### src/rtl/mem_port_arbiter.sv
// Arbiter/sequencer for the single-ported unified memory shared by instruction fetch and
// data access: grants the port, runs the req/ack handshake with timeout and steers byte lanes.
module mem_port_arbiter #(
    parameter int ADDR_W   = 16,
    parameter int DATA_W   = 16,
    parameter int WAIT_MAX = 15
) (
    input  logic              clk,
    input  logic              reset,
    input  logic              if_req,
    input  logic [ADDR_W-1:0] if_addr,
    output logic [DATA_W-1:0] if_rdata,
    output logic              if_valid,
    input  logic              dm_req,
    input  logic [ADDR_W-1:0] dm_addr,
    input  logic [DATA_W-1:0] dm_wdata,
    input  logic              dm_write,
    input  logic              dm_byte,
    output logic [DATA_W-1:0] dm_rdata,
    output logic              dm_valid,
    input  logic              halt,
    output logic              stall_if,
    output logic              stall_mem,
    output logic              bus_err,
    output logic              m_req,
    output logic [ADDR_W-1:0] m_addr,
    output logic [DATA_W-1:0] m_wdata,
    output logic              m_we,
    output logic [1:0]        m_be,
    input  logic [DATA_W-1:0] m_rdata,
    input  logic              m_ack,
    output logic [1:0]        state_dbg
);
    // Handshake: if_req/dm_req are held with their address/data stable until the matching
    // one-cycle valid pulse; a request still high in the IDLE cycle after that pulse is new.
    typedef enum logic [1:0] {IDLE = 2'd0, BUSY = 2'd1, RESP = 2'd2} state_t;

    localparam int CNT_W = $clog2(WAIT_MAX + 1);
    localparam logic [CNT_W-1:0] CNT_LAST = CNT_W'(WAIT_MAX - 1);
    localparam logic OWN_IF = 1'b0;
    localparam logic OWN_DM = 1'b1;

    state_t            state_q, state_d;
    logic              owner_q, owner_d;
    logic              last_q, last_d;
    logic [CNT_W-1:0]  cnt_q, cnt_d;
    logic              byte_q, byte_d;
    logic              lane_q, lane_d;
    logic              m_req_d, m_we_d, if_valid_d, dm_valid_d, bus_err_d;
    logic [1:0]        m_be_d;
    logic [ADDR_W-1:0] m_addr_d;
    logic [DATA_W-1:0] m_wdata_d, if_rdata_d, dm_rdata_d, rd_word;
    logic              if_ok;

    always_ff @(posedge clk) begin
        if (reset) begin
            state_q  <= IDLE;
            owner_q  <= OWN_IF;
            last_q   <= OWN_IF;
            cnt_q    <= '0;
            byte_q   <= 1'b0;
            lane_q   <= 1'b0;
            m_req    <= 1'b0;
            m_addr   <= '0;
            m_wdata  <= '0;
            m_we     <= 1'b0;
            m_be     <= 2'b00;
            if_valid <= 1'b0;
            dm_valid <= 1'b0;
            if_rdata <= '0;
            dm_rdata <= '0;
            bus_err  <= 1'b0;
        end else begin
            state_q  <= state_d;
            owner_q  <= owner_d;
            last_q   <= last_d;
            cnt_q    <= cnt_d;
            byte_q   <= byte_d;
            lane_q   <= lane_d;
            m_req    <= m_req_d;
            m_addr   <= m_addr_d;
            m_wdata  <= m_wdata_d;
            m_we     <= m_we_d;
            m_be     <= m_be_d;
            if_valid <= if_valid_d;
            dm_valid <= dm_valid_d;
            if_rdata <= if_rdata_d;
            dm_rdata <= dm_rdata_d;
            bus_err  <= bus_err_d;
        end
    end

    always_comb begin
        state_d    = state_q;
        owner_d    = owner_q;
        last_d     = last_q;
        cnt_d      = cnt_q;
        byte_d     = byte_q;
        lane_d     = lane_q;
        m_req_d    = m_req;
        m_addr_d   = m_addr;
        m_wdata_d  = m_wdata;
        m_we_d     = m_we;
        m_be_d     = m_be;
        if_valid_d = 1'b0;
        dm_valid_d = 1'b0;
        bus_err_d  = 1'b0;
        if_rdata_d = if_rdata;
        dm_rdata_d = dm_rdata;
        if_ok      = if_req & ~halt;

        // Stores return zero; lbu picks the addressed lane and zero-extends it.
        rd_word = '0;
        if (!m_we) begin
            if (byte_q) rd_word = {8'h00, lane_q ? m_rdata[15:8] : m_rdata[7:0]};
            else        rd_word = m_rdata;
        end

        case (state_q)
            IDLE: begin
                // DM has priority except right after its own grant when a fetch is waiting.
                if (dm_req && !(last_q == OWN_DM && if_ok)) begin
                    owner_d = OWN_DM;
                    last_d  = OWN_DM;
                    cnt_d   = '0;
                    if (!dm_byte && dm_addr[0]) begin
                        state_d    = RESP;
                        dm_valid_d = 1'b1;
                        bus_err_d  = 1'b1;
                        dm_rdata_d = '0;
                    end else begin
                        state_d   = BUSY;
                        m_req_d   = 1'b1;
                        m_addr_d  = dm_addr;
                        m_we_d    = dm_write;
                        byte_d    = dm_byte;
                        lane_d    = dm_addr[0];
                        m_be_d    = dm_byte ? (dm_addr[0] ? 2'b10 : 2'b01) : 2'b11;
                        m_wdata_d = dm_byte ? {2{dm_wdata[7:0]}} : dm_wdata;
                    end
                end else if (if_ok) begin
                    owner_d  = OWN_IF;
                    last_d   = OWN_IF;
                    cnt_d    = '0;
                    state_d  = BUSY;
                    m_req_d  = 1'b1;
                    m_addr_d = if_addr;
                    m_we_d   = 1'b0;
                    m_be_d   = 2'b11;
                    byte_d   = 1'b0;
                    lane_d   = 1'b0;
                end
            end
            BUSY: begin
                if (m_ack || cnt_q == CNT_LAST) begin
                    state_d   = RESP;
                    m_req_d   = 1'b0;
                    m_we_d    = 1'b0;
                    m_be_d    = 2'b00;
                    bus_err_d = ~m_ack;
                    if (owner_q == OWN_IF) begin
                        if_valid_d = 1'b1;
                        if_rdata_d = m_ack ? rd_word : '0;
                    end else begin
                        dm_valid_d = 1'b1;
                        dm_rdata_d = m_ack ? rd_word : '0;
                    end
                end else begin
                    cnt_d = cnt_q + 1'b1;
                end
            end
            RESP:    state_d = IDLE;
            default: state_d = IDLE;
        endcase
    end

    assign stall_if  = if_req & ~if_valid;
    assign stall_mem = dm_req & ~dm_valid;
    assign state_dbg = state_q;
endmodule

### config.mk
export PLATFORM = ihp-sg13g2
export DESIGN_NAME = mem_port_arbiter
export DESIGN_NICKNAME = d
export VERILOG_FILES = /design/src/rtl/mem_port_arbiter.sv
export SDC_FILE = /design/constraint.sdc
export NUM_CORES = 1
export LEC_CHECK = 0
export CAP_MARGIN = 20
export CORE_MARGIN = 20
export CORE_UTILIZATION = 55
export CTS_CLUSTER_SIZE = 7
export DETAILED_ROUTE_END_ITERATION = 8
export DONT_BUFFER_PORTS = 1
export GPL_TIMING_DRIVEN = 1
export PLACE_DENSITY = 0.78
export SETUP_SLACK_MARGIN = 0.02
export SLEW_MARGIN = 10
export SYNTH_ARGS = -nofsm -noshare
export SYNTH_HDL_FRONTEND = slang
export SYNTH_SLANG_ARGS = --single-unit
### constraint.sdc
create_clock -name clk -period 1.5 [get_ports clk]
set_clock_uncertainty 0.15 [all_clocks]
set_input_delay 0.3 -clock clk [delete_from_list [all_inputs] [get_ports clk]]
set_output_delay 0.3 -clock clk [all_outputs]
set_load 0.02 [all_outputs]
==> reports/summary.txt, run 1 <==
final cell count without fillers = 574
Core Area = 0.0131 mm2
final RePlAce weighted congestion = 0.533
Crit Path Class = reg2reg
Setup crit end = m_addr[7]$_SDFFE_PP0P_
Tcrit/Tclk final = 0.946
initial antenna violation count = 0
Worst Setup Start Kind = flop
initial detailed-routing violation count = 230
R2R Path Start = last_q$_SDFFE_PP0P_
number of remaining DRC errors = 0
highest-delay cell along the critical path = dlygate4sd3_1
most used cell, CP = a21oi_1
Fillers = 573
Worst Path Arrival = 1470 ps
register area share after synthesis = 0.529
clk root buf = buf_4
critical path cell sequence = nand3b_1, and2_2, and2_1, a21oi_1, dlygate4sd3_1, a21oi_1
reg-to-reg endpoint = m_addr[7]$_SDFFE_PP0P_
GRT Residual Overflow = 0
Mapped Area = 0.00741 mm2
flop2flop setup slack = 80 ps
number of global-route vias before repair = 3439
Synth Area per Inst = 17.9 um2
Routed Antenna Nets = 0
Final nets = 648
Buf+Inv Stages, Crit Path = 1
clock transition at the registers of the reported paths = 30 ps
status = finished, violations left
cells after synthesis = 413
Main synth FF type = dfrbpq_1
WP data required = 1550 ps
Via density = 5.92
io pins = 147
drt wl/cell = 30.4 um
ANT cells = 0
Worst-Skew Late Latency = 330 ps
worst slack, placed = 74.4 ps
Area Growth Syn to Fin = 22.9%
Lkg Pwr = 315 nW
first-pass GRT wire length = 25500 um
GRT Util Overall = 0.0963
Hold Path Cell Cnt = 2
#FFs+latches synth = 80
H-tree Lvls = 4
total clock sinks = 80
CP max stage delay = 390 ps
Post-Place Cells = 503
Max IR drop VDD = 0.0106 V
total CTS buffers = 17
final wirelength = 17500 um
Rows = 30
instance count on the critical path = 6
CP endpoint kind = flop
Fmax = 705 MHz
Max Cap Viol = 0
Die X-Extent = 156 um
TritonCTS clock tree = done
router iterations before antenna repair = 4
Starting Density = 0.565
Fin. Hold Viols = 0
failing checks = fanout limit
Ys Warns = 1
Least-Margin Pin Slew = 275 ps
Rel. slew slack = 0.890
via count = 3400
DP HPWL = 12700 um
count of cell types in the netlist = 35
RSZ-0062 raised after global routing = no
critical path's top delay family = simple AND/OR/NAND/NOR gates
pwr/cell area = 547 mW/mm2
Bufs on Longest Clock Path = 2
largest net degree at the start of global routing = 37
Final min period = 1420 ps
Port Buf Inserts = 0
Well Taps = 0
endpoints failing setup = 0
die area = 0.0244 mm2
worst r2r path cells = 6
worst hold path class = in2reg
max-fanout violation count = 1
CP Max Fanout = 4
Die Span Y = 156 um
Setup TNS Final = 0 ps
Final WS setup = 81.2 ps
fin. max-slew vios = 0
CP Launch Point = last_q$_SDFFE_PP0P_
share of layout cells above drive strength 1 = 0.127
## metal layers
layer   share of wire  up-vias  track usage  wire (um)
Metal1              -     1727            -          -
Metal2           0.54     1548        0.255       9380
Metal3           0.41      125        0.139       7140
Metal4          0.054        0      0.00650        937
Metal5              0        -            0          0
## Yosys cell counts (5+ instances only)
library cell,number,area (um2)
nand3_1,22,200
buf_1,10,72.6
inv_1,5,27.2
buf_4,5,72.6
nand2_2,17,185
nor2_1,25,181
mux2_1,16,290
buf_2,5,45.4
nand2_1,44,319
a21oi_2,6,87.1
o21ai_1,50,454
dfrbpq_1,80,3920
buf_8,8,189
and2_1,20,181
nand3b_1,18,229
a21oi_1,41,372
nor3_2,10,163
## cell type report
cell class / count / area, um2 / area share
multi-input cells: 296 / 2980 / 0.327
inverters: 6 / 34.5 / 0.00378
clock buffers: 17 / 392 / 0.0430
flip-flops and latches: 80 / 3920 / 0.430
repair buffers: 95 / 1200 / 0.131
tie cells: 80 / 581 / 0.0637
## cell usage in the layout (no fill, tap or decap), types with 2 or more instances in the layout
master,n
a21o_1,2
a21oi_1,41
a21oi_2,6
a22oi_1,4
and2_1,19
buf_1,36
buf_2,7
buf_4,4
buf_8,20
dfrbpq_1,79
dlygate4sd3_1,45
inv_1,5
mux2_1,16
nand2_1,44
nand2_2,17
nand2b_1,4
nand3_1,22
nand3b_1,18
nor2_1,25
nor2_2,2
nor2b_1,2
nor2b_2,2
nor3_2,10
o21ai_1,50
or2_1,2
tiehi,80
xor2_1,2
## report_power, final
part / switching (mW) / internal (mW) / total, mW
combinational: 0.266 / 0.225 / 0.491
sequential: 0.126 / 3.04 / 3.17
clock: 0.523 / 0.802 / 1.33
## cell families after synthesis
family | Yosys count | share of synthesized area
compound gates | 104 | 0.134
xor+xnor | 3 | 0.00588
other cells | 1 | 0.000979
mux | 16 | 0.0392
simple gates | 173 | 0.223
buf+inv | 36 | 0.0681
flops | 80 | 0.529
## repair_timing
action	4_1_cts	5_1_grt
setup buffers	0	4
setup endpoints to repair	0	2
hold endpoints to repair	63	1
resized for setup	0	2
hold buffers	44	1
## worst reg2reg max path: stages (launching register included)
cell	delay [ps]
dfrbpq_2	210
nand3b_1	170
and2_2	150
and2_1	80
a21oi_1	80
dlygate4sd3_1	390
a21oi_1	70
## state kept, by name, indices dropped and copies added (netlist names), 2 cells and up
register,flops
dm_rdata,16
if_rdata,16
m_addr,16
m_wdata,16
cnt_q,4
m_be,2
state_dbg,2
## metrics by stage
stage | hold WS (ps) | cell area [um2] | power, mW | utilization
after floorplan | 143 | 7990 | 3.50 | -
after global placement | 153 | 7910 | 3.55 | 0.603
after detailed placement | 165 | 7910 | 3.57 | 0.603
after CTS | 0.769 | 9020 | 4.99 | 0.688
after global routing | 7.68 | 9110 | 5.14 | 0.694
final | 12.7 | 9110 | 4.98 | 0.694
## how the worst min path moves through the flow
stage	from	to	slack, ps
2_1_floorplan	cnt_q[0]$_SDFFE_PP0P_	cnt_q[0]$_SDFFE_PP0P_	140
3_5_place_dp	cnt_q[0]$_SDFFE_PP0P_	cnt_q[0]$_SDFFE_PP0P_	160
3_3_place_gp	cnt_q[0]$_SDFFE_PP0P_	cnt_q[0]$_SDFFE_PP0P_	150
5_1_grt	dm_byte	byte_q$_SDFFE_PP0P_	8
6_report	if_addr[11]	m_addr[11]$_SDFFE_PP0P_	10
4_1_cts	dm_addr[14]	m_addr[14]$_SDFFE_PP0P_	0.8
(Power assumes the default switching activity.)
==> run 2, diff against run 1 <==
PLACE_DENSITY = 0.73   (was 0.78)
==> reports/summary.txt, run 2 (synthesis results as in run 1) <==
clk root buf = buf_4
Well Taps = 0 (unchanged)
number of remaining DRC errors = 0 (unchanged)
TritonCTS clock tree = done
fin. max-slew vios = 0 (unchanged)
Tcrit/Tclk final = 0.913 (-0.0333)
critical path cell sequence = nand2b_1, o21ai_1, nand3b_1, buf_4, buf_4, buf_1, nand3b_1, o21ai_1
Die X-Extent = 156 um (unchanged)
CP Max Fanout = 8 (+4)
Least-Margin Pin Slew = 322 ps (+47.1 ps)
max-fanout violation count = 1 (unchanged)
cts repair resizes = 0 (unchanged)
initial detailed-routing violation count = 127 (-45%)
Final min period = 1370 ps (-50.0 ps)
clock transition at the registers of the reported paths = 40 ps (about the same)
die area = 0.0244 mm2 (unchanged)
Max IR drop VDD = 0.0129 V (+21%)
endpoints failing setup = 0 (unchanged)
Routed Antenna Nets = 0 (unchanged)
worst min-delay path startpoint = dm_addr[0]
Sequential cell area = 0.00392 mm2 (about the same)
most frequent cells in the layout = 80 x dfrbpq_1, 80 x tiehi, 50 x o21ai_1, 44 x nand2_1
Area Growth Syn to Fin = 22.1%
CP max stage delay = 230 ps (-160 ps)
Die Span Y = 156 um (unchanged)
DRT Metal2 WL = 9390 um (+0.15%)
Finished Cell Area = 0.00905 mm2 (-0.64%)
largest net degree at the start of global routing = 37 (unchanged)
R2R Path Start = cnt_q[1]$_SDFFE_PP0P_
highest-delay cell along the critical path = o21ai_1
status = finished, violations left
GRT Util Overall = 0.0906 (-0.00572)
Max Used Layer = Metal4
Hold EP = m_be[0]$_SDFFE_PP0P_
share of layout cells above drive strength 1 = 0.118 (-0.00871)
worst slack, placed = 67.5 ps (-6.91 ps)
H-tree Lvls = 4 (unchanged)
DP HPWL = 12500 um (-2.1%)
Fmax = 731 MHz (+3.7%)
pwr/cell area = 548 mW/mm2 (+0.12%)
Worst-Skew Late Latency = 340 ps (about the same)
total CTS buffers = 17 (unchanged)
Metal4 WL = 358 um (-62%)
worst hold path class = in2reg
GRT Residual Overflow = 0 (unchanged)
total clock sinks = 80 (unchanged)
Port Buf Inserts = 0 (unchanged)
Via density = 5.77 (-2.6%)
Crit Path Class = reg2reg
worst r2r path cells = 8 (+2)
reg-to-reg endpoint = if_rdata[11]$_SDFFE_PP0P_
Core Area = 0.0131 mm2 (unchanged)
final RePlAce weighted congestion = 0.569 (+6.7%)
failing checks = fanout limit
RSZ-0062 raised after global routing = no
Worst Setup Start Kind = flop
Lkg Pwr = 314 nW (-0.36%)
WL Metal3 = 6630 um (-7.2%)
Setup TNS Final = 0 ps (unchanged)
Fillers = 608 (+6.1%)
area of the multi-input gates = 0.00298 mm2 (about the same)
Fin. Hold Viols = 0 (unchanged)
number of global-route vias before repair = 3269 (-4.9%)
Final WS setup = 131 ps (+50.0 ps)
Hold Path Cell Cnt = 3 (+1)
router iterations before antenna repair = 4 (unchanged)
Bufs on Longest Clock Path = 2 (unchanged)
WP data required = 1560 ps (about the same)
via count = 3310 (-2.6%)
Rel. slew slack = 0.872 (-0.0188)
first-pass GRT wire length = 23900 um (-6.4%)
Starting Density = 0.565 (unchanged)
Max Cap Viol = 0 (unchanged)
Worst Path Arrival = 1430 ps (-40 ps)
Final nets = 648 (unchanged)
drt wl/cell = 28.5 um (-6.2%)
CP endpoint kind = flop
critical path's top delay family = buffers and inverters
initial antenna violation count = 0 (unchanged)
area of placed instances = 0.00790 mm2 (-0.16%)
final wirelength = 16400 um (-6.2%)
flop2flop setup slack = 130 ps (+50 ps)
io pins = 147 (unchanged)
Buf+Inv Stages, Crit Path = 3 (+2)
ANT cells = 0 (unchanged)
Rows = 30 (unchanged)
==> run 2: cell count changes in the layout (fill, tap and decap cells not counted), sizes merged <==
cell / before / now
dlygate4sd3: 45 / 42
buf: 67 / 70
==> run 2: worst reg2reg max path, stage delays in order (launching register included) <==
cell and delay [ps]:
dfrbpq_1 220, nand2b_1 70, o21ai_1 230, nand3b_1 150
buf_4 110, buf_4 90, buf_1 100, nand3b_1 70
o21ai_1 50
==> run 2: stage by stage <==
step	hold WS, ps	cells	power [mW]	utilization
3_5_place_dp	169	507	3.55	0.602
6_report	5.75	574	4.96	0.690
4_1_cts	0.706	565	4.99	0.683
3_3_place_gp	156	507	3.54	0.602
2_1_floorplan	143	492	3.50	-
5_1_grt	0.797	574	5.13	0.690
==> run 2: worst max path at each step <==
stage | start | endpoint | slack [ps] | cells after the start
after global routing | cnt_q[1]$_SDFFE_PP0P_ | if_rdata[11]$_SDFFE_PP0P_ | 40 | 8
after CTS | reset | dm_rdata[0]$_SDFFE_PP0P_ | 40 | 3
after global placement | halt | dm_rdata[0]$_SDFFE_PP0P_ | 110 | 7
after floorplan | halt | dm_rdata[12]$_SDFFE_PP0P_ | 230 | 7
final | cnt_q[1]$_SDFFE_PP0P_ | if_rdata[11]$_SDFFE_PP0P_ | 130 | 8
after detailed placement | halt | dm_rdata[7]$_SDFFE_PP0P_ | 70 | 7
==> run 2: power by group <==
part / switching [mW] / total (mW) / internal (mW)
Sequential: 0.125 / 3.16 / 3.04
Combinational: 0.250 / 0.458 / 0.208
Clock: 0.532 / 1.34 / 0.803
==> run 2: area by class of cell <==
type                            count  share of cell area
Multi-Input combinational cell    296               0.329
Clock buffer                       17              0.0433
Inverter                            6             0.00381
Timing Repair Buffer               95               0.126
Sequential cell                    80               0.433
Tie cell                           80              0.0642
==> run 2: metal layers <==
layer   vias up  track usage
Metal2     1512        0.246
Metal4        0            0
Metal1     1719            -
Metal3       79        0.131
Metal5        -            0
==> run 2: repair_timing <==
action / CTS / global route
setup buffers: 0 / 2
hold buffers: 41 / 1
endpoints found under the setup margin: 0 / 13
endpoints found under the hold margin: 65 / 1
==> run 3, diff against run 2 <==
HOLD_SLACK_MARGIN = 0.03   (was default)
==> reports/summary.txt, run 3 (synthesis results as in run 1) <==
status = finished, violations left
failing checks = fanout limit
CP Max Fanout = 4 (-4)
Finished Cell Area = 0.00933 mm2 (+3.1%)
most frequent cells in the layout = 80 x tiehi, 79 x dfrbpq_1, 56 x dlygate4sd3_1, 50 x o21ai_1, 47 x buf_1
worst r2r path cells = 7 (-1)
Crit Path Class = reg2reg
Routed Antenna Nets = 0 (unchanged)
Bufs on Longest Clock Path = 2 (unchanged)
final RePlAce weighted congestion = 0.569 (unchanged)
endpoints failing setup = 0 (unchanged)
Worst Path Arrival = 1490 ps (+60 ps)
WP data required = 1560 ps (about the same)
Setup TNS Final = 0 ps (unchanged)
critical path cell sequence = nand3b_1, buf_4, nand3_1, buf_1, nand2_2, a21oi_1, dlygate4sd3_1
Final nets = 667 (+2.9%)
Worst-Skew Late Latency = 340 ps (about the same)
Rows = 30 (unchanged)
clock transition at the registers of the reported paths = 40 ps (about the same)
via count = 3474 (+5.0%)
TritonCTS clock tree = done
max-fanout violation count = 1 (unchanged)
Tcrit/Tclk final = 0.948 (+0.0356)
pwr/cell area = 536 mW/mm2 (-2.1%)
Die X-Extent = 156 um (unchanged)
Port Buf Inserts = 0 (unchanged)
CP endpoint kind = flop
reg-to-reg endpoint = state_dbg[0]$_SDFFE_PP0P_
drt wl/cell = 29.0 um (+1.5%)
total CTS buffers = 17 (unchanged)
Hold Path Cell Cnt = 3 (unchanged)
Buf+Inv Stages, Crit Path = 3 (unchanged)
Area Growth Syn to Fin = 25.9%
Final min period = 1420 ps (+53.4 ps)
ANT cells = 0 (unchanged)
H-tree Lvls = 4 (unchanged)
DP HPWL = 12500 um (unchanged)
critical path's top delay family = buffers and inverters
Max IR drop VDD = 0.0127 V (-1.4%)
GRT Residual Overflow = 0 (unchanged)
highest-delay cell along the critical path = dlygate4sd3_1
Via density = 5.86 (+1.6%)
Fin. Hold Viols = 0 (unchanged)
Lkg Pwr = 302 nW (-3.8%)
flop2flop setup slack = 80 ps (-50 ps)
initial antenna violation count = 0 (unchanged)
first-pass GRT wire length = 24700 um (+3.4%)
Worst Setup Start Kind = flop
worst min-delay path startpoint = dm_byte
GRT Util Overall = 0.0938 (+0.00315)
final hold slack = 45.2 ps (+39.5 ps)
clk root buf = buf_4
worst hold path class = in2reg
largest net degree at the start of global routing = 39 (+5.4%)
initial detailed-routing violation count = 168 (+32%)
number of global-route vias before repair = 3371 (+3.1%)
Rel. slew slack = 0.872 (about the same)
R2R Path Start = last_q$_SDFFE_PP0P_
Core Area = 0.0131 mm2 (unchanged)
Starting Density = 0.565 (unchanged)
total clock sinks = 80 (unchanged)
fin. max-slew vios = 0 (unchanged)
Fmax = 703 MHz (-3.8%)
instance count on the critical path = 7 (-1)
Max Cap Viol = 0 (unchanged)
die area = 0.0244 mm2 (unchanged)
Power Total = 5.00 mW (+0.90%)
io pins = 147 (unchanged)
router iterations before antenna repair = 4 (unchanged)
share of layout cells above drive strength 1 = 0.121 (+0.00295)
Hold EP = m_be[1]$_SDFFE_PP0P_
Die Span Y = 156 um (unchanged)
RSZ-0062 raised after global routing = no
Layout Utilization = 0.711 (+0.0212)
number of remaining DRC errors = 0 (unchanged)
most common cell after layout, fill and taps aside = tiehi
Least-Margin Pin Slew = 320 ps (-1.95 ps)
final wirelength = 17200 um (+4.9%)
CP max stage delay = 380 ps (+150 ps)
area of placed instances = 0.00790 mm2 (unchanged)
Well Taps = 0 (unchanged)
==> run 3: worst max path at each step <==
stage / startpoint / to
6_report: last_q$_SDFFE_PP0P_ / state_dbg[0]$_SDFFE_PP0P_
5_1_grt: last_q$_SDFFE_PP0P_ / state_dbg[0]$_SDFFE_PP0P_
4_1_cts: reset / dm_rdata[7]$_SDFFE_PP0P_
3_5_place_dp: halt / dm_rdata[7]$_SDFFE_PP0P_
3_3_place_gp: halt / dm_rdata[0]$_SDFFE_PP0P_
2_1_floorplan: halt / dm_rdata[12]$_SDFFE_PP0P_
==> run 3: repair_timing <==
action / in CTS / in global routing
resized for setup: 0 / 4
endpoints found under the hold margin: 67 / 1
hold buffers: 55 / 1
setup buffers: 0 / 6
setup endpoints to repair: 0 / 15
==> run 3: tightest hold or removal path, cell delays in order <==
cell	delay, ps
nand3b_1	70
nand3_1	60
a21oi_1	60
==> run 3: through the flow <==
stage                     worst slack (ps)  std cells
after detailed placement              67.5        507
after global routing                  2.21        593
final                                 77.9        593
after floorplan                        228        492
after CTS                             28.1        579
after global placement                 109        507
==> run 3: routing by layer <==
| layer | routed length [um] | track usage |
|---|---|---|
| Metal3 | 6950 | 0.135 |
| Metal2 | 9570 | 0.254 |
| Metal4 | 667 | 0.00134 |
| Metal5 | 0 | 0 |
==> run 3: area by class of cell <==
cell class | count | area (um2)
Fill cell | 593 | 3790
Inverter | 6 | 34.5
Sequential cell | 80 | 3920
Timing Repair Buffer | 114 | 1410
Clock buffer | 17 | 392
Tie cell | 80 | 581
Multi-Input combinational cell | 296 | 2990
==> run 3: report_power, final <==
part           switching, mW  total, mW  internal, mW
Sequential             0.125       3.16          3.04
Combinational          0.259      0.494         0.235
Clock                  0.539       1.34         0.803
Total                  0.923       5.00          4.08
